==> src/rtl/reg_file_sb_pkg.sv <==
// Core-wide types shared by the register file and its scoreboards:
// data word width, register address width and the matching typedefs.
package reg_file_sb_pkg;

    localparam int CORE_XLEN = 32;
    localparam int REG_AW    = 5;

    typedef logic [REG_AW-1:0]    reg_addr_t;
    typedef logic [CORE_XLEN-1:0] word_t;

endpackage

==> src/rtl/reg_file_sb_scoreboard.sv <==
// Pending-write scoreboard for one register bank: one bit per register,
// busy lookup for two read ports and an incrementally maintained count.
module reg_scoreboard
    import reg_file_sb_pkg::*;
#(
    parameter int NREGS   = 32,
    parameter bit ZERO_HW = 1'b1
) (
    input  logic      clk,
    input  logic      rstn,
    input  logic      issue_set,
    input  reg_addr_t issue_dest,
    input  logic      clr,
    input  reg_addr_t clr_dest,
    input  reg_addr_t rs1_addr,
    input  reg_addr_t rs2_addr,
    output logic      rs1_busy,
    output logic      rs2_busy,
    output logic [5:0] cnt
);

    logic pending [NREGS];
    logic set_eff;
    logic set_new;
    logic clear_hit;

    // A same-cycle issue to the register being written keeps it outstanding.
    assign set_eff   = issue_set && !(ZERO_HW && issue_dest == '0);
    assign set_new   = set_eff && !pending[issue_dest];
    assign clear_hit = clr && pending[clr_dest] && !(set_eff && issue_dest == clr_dest);

    genvar gi;
    generate
        for (gi = 0; gi < NREGS; gi++) begin : g_pending
            always_ff @(posedge clk or negedge rstn) begin
                if (!rstn) begin
                    pending[gi] <= 1'b0;
                end else if (set_eff && issue_dest == reg_addr_t'(gi)) begin
                    pending[gi] <= 1'b1;
                end else if (clr && clr_dest == reg_addr_t'(gi)) begin
                    pending[gi] <= 1'b0;
                end
            end
        end
    endgenerate

    always_ff @(posedge clk or negedge rstn) begin
        if (!rstn) begin
            cnt <= '0;
        end else begin
            cnt <= cnt + 6'(set_new) - 6'(clear_hit);
        end
    end

    assign rs1_busy = pending[rs1_addr] && !(clr && clr_dest == rs1_addr);
    assign rs2_busy = pending[rs2_addr] && !(clr && clr_dest == rs2_addr);

endmodule

==> src/rtl/reg_file_sb.sv <==
// Architectural register file with write-first bypass and pending-write
// scoreboard. Optional float bank f0-f31 enabled by macro RV32F_EN.
module reg_file_sb
    import reg_file_sb_pkg::*;
#(
    parameter int XLEN  = CORE_XLEN,
    parameter int NREGS = 32
) (
    input  logic            clk,
    input  logic            rstn,
    input  logic            reg_w_enable,
    input  logic            freg_w_enable,
    input  reg_addr_t       reg_w_dest,
    input  logic [XLEN-1:0] reg_w_data,
    input  logic            issue_enable,
    input  logic            issue_is_f,
    input  reg_addr_t       issue_dest,
    input  reg_addr_t       rs1_addr,
    input  reg_addr_t       rs2_addr,
    input  logic            rs1_is_f,
    input  logic            rs2_is_f,
    output logic [XLEN-1:0] rs1_data,
    output logic [XLEN-1:0] rs2_data,
    output logic            rs1_busy,
    output logic            rs2_busy,
    output logic            w_ack,
    output logic [5:0]      pending_cnt
);

    logic [XLEN-1:0] xregs [NREGS];
    logic [XLEN-1:0] x_rd1, x_rd2, f_rd1, f_rd2;
    logic            x_busy1, x_busy2, f_busy1, f_busy2;
    logic [5:0]      x_cnt, f_cnt;

    genvar gi;
    generate
        for (gi = 0; gi < NREGS; gi++) begin : g_xregs
            always_ff @(posedge clk or negedge rstn) begin
                if (!rstn) begin
                    xregs[gi] <= '0;
                end else if (reg_w_enable && reg_w_dest != '0 && reg_w_dest == reg_addr_t'(gi)) begin
                    xregs[gi] <= reg_w_data;
                end
            end
        end
    endgenerate

    always_comb begin
        x_rd1 = '0;
        x_rd2 = '0;
        if (rs1_addr != '0) begin
            x_rd1 = (reg_w_enable && reg_w_dest == rs1_addr) ? reg_w_data : xregs[rs1_addr];
        end
        if (rs2_addr != '0) begin
            x_rd2 = (reg_w_enable && reg_w_dest == rs2_addr) ? reg_w_data : xregs[rs2_addr];
        end
    end

    reg_scoreboard #(.NREGS(NREGS), .ZERO_HW(1'b1)) u_x_sb (
        .clk       (clk),
        .rstn      (rstn),
        .issue_set (issue_enable && !issue_is_f),
        .issue_dest(issue_dest),
        .clr       (reg_w_enable),
        .clr_dest  (reg_w_dest),
        .rs1_addr  (rs1_addr),
        .rs2_addr  (rs2_addr),
        .rs1_busy  (x_busy1),
        .rs2_busy  (x_busy2),
        .cnt       (x_cnt)
    );

`ifdef RV32F_EN
    logic [XLEN-1:0] fregs [NREGS];

    for (gi = 0; gi < NREGS; gi++) begin : g_fregs
        always_ff @(posedge clk or negedge rstn) begin
            if (!rstn) begin
                fregs[gi] <= '0;
            end else if (freg_w_enable && reg_w_dest == reg_addr_t'(gi)) begin
                fregs[gi] <= reg_w_data;
            end
        end
    end

    // f0 is an ordinary register, so the bypass has no zero exception.
    assign f_rd1 = (freg_w_enable && reg_w_dest == rs1_addr) ? reg_w_data : fregs[rs1_addr];
    assign f_rd2 = (freg_w_enable && reg_w_dest == rs2_addr) ? reg_w_data : fregs[rs2_addr];

    reg_scoreboard #(.NREGS(NREGS), .ZERO_HW(1'b0)) u_f_sb (
        .clk       (clk),
        .rstn      (rstn),
        .issue_set (issue_enable && issue_is_f),
        .issue_dest(issue_dest),
        .clr       (freg_w_enable),
        .clr_dest  (reg_w_dest),
        .rs1_addr  (rs1_addr),
        .rs2_addr  (rs2_addr),
        .rs1_busy  (f_busy1),
        .rs2_busy  (f_busy2),
        .cnt       (f_cnt)
    );
`else
    assign f_rd1   = '0;
    assign f_rd2   = '0;
    assign f_busy1 = 1'b0;
    assign f_busy2 = 1'b0;
    assign f_cnt   = '0;
`endif

    assign rs1_data    = rs1_is_f ? f_rd1   : x_rd1;
    assign rs2_data    = rs2_is_f ? f_rd2   : x_rd2;
    assign rs1_busy    = rs1_is_f ? f_busy1 : x_busy1;
    assign rs2_busy    = rs2_is_f ? f_busy2 : x_busy2;
    assign pending_cnt = x_cnt + f_cnt;

    always_ff @(posedge clk or negedge rstn) begin
        if (!rstn) begin
            w_ack <= 1'b0;
        end else begin
            w_ack <= reg_w_enable || freg_w_enable;
        end
    end

endmodule
==> config.mk <==
export PLATFORM = ihp-sg13g2
export DESIGN_NAME = reg_file_sb
export DESIGN_NICKNAME = d
export VERILOG_FILES = /design/src/rtl/reg_file_sb_pkg.sv /design/src/rtl/reg_file_sb_scoreboard.sv /design/src/rtl/reg_file_sb.sv
export SDC_FILE = /design/constraint.sdc
export NUM_CORES = 2
export LEC_CHECK = 0
export ABC_AREA = 1
export BUFFER_PORTS_ARGS = -buffer_cell sg13g2_buf_2
export CAP_MARGIN = 0
export CORE_UTILIZATION = 40
export CTS_CLUSTER_DIAMETER = 60
export CTS_CLUSTER_SIZE = 4
export DETAILED_ROUTE_END_ITERATION = 10
export PLACE_DENSITY_LB_ADDON = 0.2
export SYNTH_ARGS = -nofsm -noshare
export SYNTH_HDL_FRONTEND = slang
export SYNTH_SLANG_ARGS = --single-unit
==> constraint.sdc <==
create_clock -name clk -period 1.9 [get_ports clk]
set_clock_uncertainty 0.1 [all_clocks]
set_input_delay 0.475 -clock clk [delete_from_list [all_inputs] [get_ports clk]]
set_output_delay 0.475 -clock clk [all_outputs]
set_load 0.02 [all_outputs]
* Yosys cells after proc, flatten, opt, wreduce, memory -nomap -nowiden
Index checks and enable logic that the tools add are counted.
** Word-level totals
- Output and inout port bits :: 73
- Register bits after elaboration :: 1063
- Logic and storage cells :: 382
** Cells by class
- Multiplexer cells :: 90
- Magnitude comparators :: 4
- Equal/unequal tests :: 65
- Add/sub/neg operators :: 2
- Reductions and logical operators :: 151
- Bitwise logic cells :: 4
** Operators by type and width (number)
- $bmux W32 S5 :: 2
- $mux W32 :: 10
- $eq A5 B5 Y1 const B :: 32
- $logic_and A1 B1 Y1 :: 107
- $eq A5 B4 Y1 const B :: 16
- $mux W1 :: 74
- $reduce_bool A2 Y1 :: 32
- $eq A5 B3 Y1 const B :: 8
- $ge A6 B6 Y1 const B :: 4
- $not A5 Y6 :: 4
- $bmux W1 S5 :: 4
- $eq A5 B2 Y1 const B :: 4
- $eq A5 B5 Y1 :: 3
- $reduce_bool A5 Y1 :: 3
- $eq A5 B1 Y1 const B :: 2
- $logic_not A5 Y1 :: 2
- $add A6 B1 Y6 :: 1
- $logic_not A1 Y1 :: 6
- $sub A6 B1 Y6 :: 1
- $logic_or A1 B1 Y1 :: 1

* Depth between registers and ports, before layout
- Word-level depth :: 8
- Depth in mapped cells :: 21
- Gate-level depth less buffers :: 19

* Cells and area by module
From an unflattened synthesis, not the netlist that was laid out.
** Unflattened totals
- Cell total of the unflattened synthesis :: 8604
- Area total of the unflattened synthesis :: 118596.4 um^2
** By module, submodules not included
- reg_file_sb :: sequential area each 48645.9 um^2, area each 112427.9 um^2, instances 1, cells each 8073
- reg_scoreboard :: sequential area each 1812.6 um^2, area each 6168.5 um^2, instances 1, cells each 531

* Worst setup path before layout
Ideal clock, no wire load.
- Path type :: input to output
- Start :: input rs2_addr[2]
- End :: output rs2_data[16]
- Data required time :: 1.325 ns
- Path slack :: -0.186 ns
- Stages :: 10
- Arrival time :: 1.511 ns
- Cells stage by stage :: buf_1 > buf_2 > buf_1 > mux2_1 > a22oi_1 > nand2_1 > nand2_1 > nand3_1 > o21ai_1 > a21oi_1
** On the way
- Longest elaborated chain between the ends :: 7
- Elaborated cells between the ends (all ways) :: 10
** RTL lines
- start, declared :: RTL line reg_file_sb.sv:19 : input reg_addr_t rs2_addr,
- $not A5 Y6 (not written as such) :: RTL line reg_file_sb.sv:55 : x_rd2 = (reg_w_enable && reg_w_dest == rs2_addr) ? reg_w_data : xregs[rs2_addr];
- $bmux W32 S5 :: RTL line reg_file_sb.sv:55
- $mux W32 (not written as such) (2 in series) :: RTL line reg_file_sb.sv:55
- $mux W32 :: RTL line reg_file_sb.sv:55
- $mux W32 (*) :: RTL line reg_file_sb.sv:54 : if (rs2_addr != '0) begin
- $mux W32 (*) :: RTL line reg_file_sb.sv:112 : assign rs2_data = rs2_is_f ? f_rd2 : x_rd2;
- end, declared :: RTL line reg_file_sb.sv:23 : output logic [XLEN-1:0] rs2_data,
Mark *: on every way between the ends. The rest lies on a longest branch, timed or not. The select of a mux whose other input is x is not followed.

* Worst setup path in the final report
- Start :: input rs1_addr[2]
- End :: output rs1_data[22]
** On the way
- Longest elaborated chain between the ends :: 7
- Elaborated cells between the ends (all ways) :: 10
** RTL lines
- start, declared :: RTL line reg_file_sb.sv:18 : input reg_addr_t rs1_addr,
- $not A5 Y6 (not written as such) :: RTL line reg_file_sb.sv:52 : x_rd1 = (reg_w_enable && reg_w_dest == rs1_addr) ? reg_w_data : xregs[rs1_addr];
- $bmux W32 S5 :: RTL line reg_file_sb.sv:52
- $mux W32 (not written as such) (2 in series) :: RTL line reg_file_sb.sv:52
- $mux W32 :: RTL line reg_file_sb.sv:52
- $mux W32 (*) :: RTL line reg_file_sb.sv:51 : if (rs1_addr != '0) begin
- $mux W32 (*) :: RTL line reg_file_sb.sv:111 : assign rs1_data = rs1_is_f ? f_rd1 : x_rd1;
- end, declared :: RTL line reg_file_sb.sv:22 : output logic [XLEN-1:0] rs1_data,
Marks and branches as above.

==> flow_metrics.py <==
metrics = {
    "flow_run": {
        "max_cap_viol_count": 0,
    },
    "die": {
        "die_w_um": 555,
        "taps": 0,
        "die_area_um2": 308000,
        "die-height_um": 555,
        "initial_core_util": 0.402,
        "rows": 137,
        "core_area_um2": 269000,
        "ios": 133,
    },
    "final_layout": {
        "fin_nets": 9495,
        "ff_latch_area_um2": 50500,
        "layout.cells.most_common": "o21ai_1",
        "n_fill_cell": 14100,
        "area_delta_synth_final_pct": 42.1,
        "drive_above_1_share": 0.213,
        "mostFrequentLayoutCells": "o21ai_1, nand2_1, dfrbpq_1",
        "multiInputGateArea_um2": 49000,
        "stdcell_count": 9477,
        "diodes": 0,
    },
    "timing": {
        "slew_headroom": 0.870,
        "fin_setup_tns_ps": -29770,
        "fin_crit_ps": 2460,
        "setup_viol": 66,
        "final_max_slew_viol_count": 0,
        "rsz0062_at_grt": "yes",
        "post-route-period-util": 1.29,
        "hold_violations": 0,
        "layout_setup_ws_ps": -560,
        "drv_fanout": 1,
        "fmax_mhz": 407,
        "whs_ps": 143,
        "worst_slew_pin_slew_ps": 325,
    },
    "worst_setup_path": {
        "cp_max_fo": 8,
        "r2r_start": "u_x_sb.pending[4]$_DFFE_PN0P_",
        "required_ps": 1320,
        "cp-start-kind": "primary input",
        "crit_path_end_kind": "output pin",
        "crit_arrival_ps": 1880,
        "crit_type": "primary input to output pin",
        "crit_start": "rs1_addr[2]",
    },
    "logic_synthesis": {
        "ys_top_cells_by_area": "dfrbpq_1, o21ai_1, nand2_1",
        "netlist_area_um2": 108000,
        "synth_seq_cells": 1030,
        "synth_cell_type_count": 35,
        "syn_nets": 7853,
        "synth_ff_type": "dfrbpq_1",
        "synth_cells": 7793,
        "ys_seq_area_frac": 0.466,
        "avgSynthCellArea_um2": 13.9,
        "synth_top_area_share": 0.466,
        "yosysWarnings": 1,
        "synth_top_area_cell": "dfrbpq_1",
    },
    "place": {
        "gp_congestion": 0.525,
        "dpl_worst_slack_ps": -879,
        "dp_cells": 8965,
        "hpwl_um": 278000,
        "portBuffers": 132,
    },
    "cts": {
        "h-tree-depth": 6,
        "clock_latency_ps": 450,
        "clockRootBuffer": "buf_16",
        "clock_path_buffers": 4,
        "tritoncts.num_buffers": 345,
        "path_clk_slew_ps": 20,
        "cts_tree": "built",
        "clkSinkCount": 1030,
    },
    "power_and_ir_drop": {
        "report.power.total_mw": 85.6,
        "power_density_nw_per_um2": 556,
        "power.leakage_nw": 8760,
        "ir_drop_mv": 23.9,
    },
    "worst_hold_path": {
        "hold_class": "primary input to register",
        "hold_path_startpoint": "reg_w_data[5]",
    },
    "route": {
        "via_per_inst": 7.00,
        "drt_first_iter_violations": 5558,
        "wl_metal2_um": 167000,
        "wirelength_um": 361000,
        "drt_pre_antenna_iters": 5,
        "wl_metal3_um": 160000,
        "antenna_left": 0,
        "vias": 66300,
        "post-route-drc-count": 0,
        "wl_per_cell_um": 38.0,
        "route.metal4.wl_um": 32300,
    },
    "outcome": {
        "status": "finished, violations left",
        "failed_checks": "max-fanout violations, negative setup slack",
    },
    "global_routing": {
        "grt-busiest-layer": "Metal2",
        "antenna_found_initial": 6,
        "grt_usage": 0.145,
        "use_metal4": 0.0146,
        "grt_max_degree": 17,
        "grt_overflow": 0,
        "grt_pass1_wl_um": 511000,
        "first_global_vias": 62800,
        "grt_util_metal2": 0.340,
        "use_metal3": 0.235,
    },
}
sequential cells by signal, indices dropped and copies added (netlist names):
register        cells
u_x_sb.cnt          6
w_ack               1
u_x_sb.pending     31
xregs             992
worst paths after layout:
check                                          endpoint  slack (ps)  depth (start not counted)
worst max-delay path                       rs1_data[22]        -560                         14
worst min-delay path             xregs[709]$_DFFE_PN0P_         140                          3
worst max register to register  u_x_sb.cnt[5]$_DFF_PN0_         260                         14
worst min register to register   xregs[179]$_DFFE_PN0P_         180                          2
max in group asynchronous        xregs[752]$_DFFE_PN0P_         610                          6
min in group asynchronous        xregs[512]$_DFFE_PN0P_         220                          1
metrics by stage:
step	util	cell area, um2
2_1_floorplan	-	111000
3_3_place_gp	0.476	128000
3_5_place_dp	0.477	128000
4_1_cts	0.562	151000
5_1_grt	0.572	154000
6_report	0.572	154000
cell usage after synthesis, types with 15 or more instances:
cell / count
o21ai_1: 1845
nand2_1: 1459
dfrbpq_1: 1030
a21oi_1: 782
buf_1: 568
inv_1: 512
nand3_1: 422
a22oi_1: 242
buf_2: 238
nand2b_1: 172
a21o_1: 163
nor2_1: 80
nand4_1: 62
nand3b_1: 55
mux2_1: 28
nand2_2: 23
nor2_2: 21
nor3_1: 16
nor2b_1: 15
cell type report:
type | instances | area share
Sequential cell | 1030 | 0.328
Multi-Input combinational cell | 5414 | 0.318
Timing Repair Buffer | 2125 | 0.224
Clock buffer | 369 | 0.109
Inverter | 519 | 0.0200
Clock inverter | 20 | 0.000778
routing by layer:
metal   vias up  share of wire
Metal2    31700           0.46
Metal3     3772           0.45
Metal1    30800              -
Metal4      102          0.090
Metal5        -         0.0027
cell families (layout without fill, tap and decap cells):
logic type | after synthesis | after routing | synth area share
compound gates | 3035 | 3035 | 0.264
xor+xnor | 17 | 17 | 0.00228
buf+inv | 1349 | 3033 | 0.0899
flops | 1030 | 1030 | 0.466
mux | 28 | 28 | 0.00469
simple gates | 2334 | 2334 | 0.174
report_power, final:
group | internal, mW | switching (mW)
combinational | 4.73 | 5.81
clock | 28.2 | 10.1
sequential | 34.8 | 2.00
total | 67.7 | 17.9
repair_timing:
item | in CTS | in global routing
resized for setup | 568 | 240
setup endpoints to repair | 66 | 69
setup buffers | 81 | 65
endpoints found under the hold margin | 1 | 0
pin swaps | 243 | 242
hold buffers | 1 | 0
critical path, stage by stage:
cell and delay [ps]:
buf_16 60, buf_16 80, inv_16 40, buf_2 110, buf_8 100, a21oi_1 70
o21ai_1 70, nand3_1 50, nand3_1 170, nand3b_1 100, o21ai_1 130, buf_2 120
a21oi_2 160, buf_8 130
No activity file was read; power rests on OpenSTA's default activity.
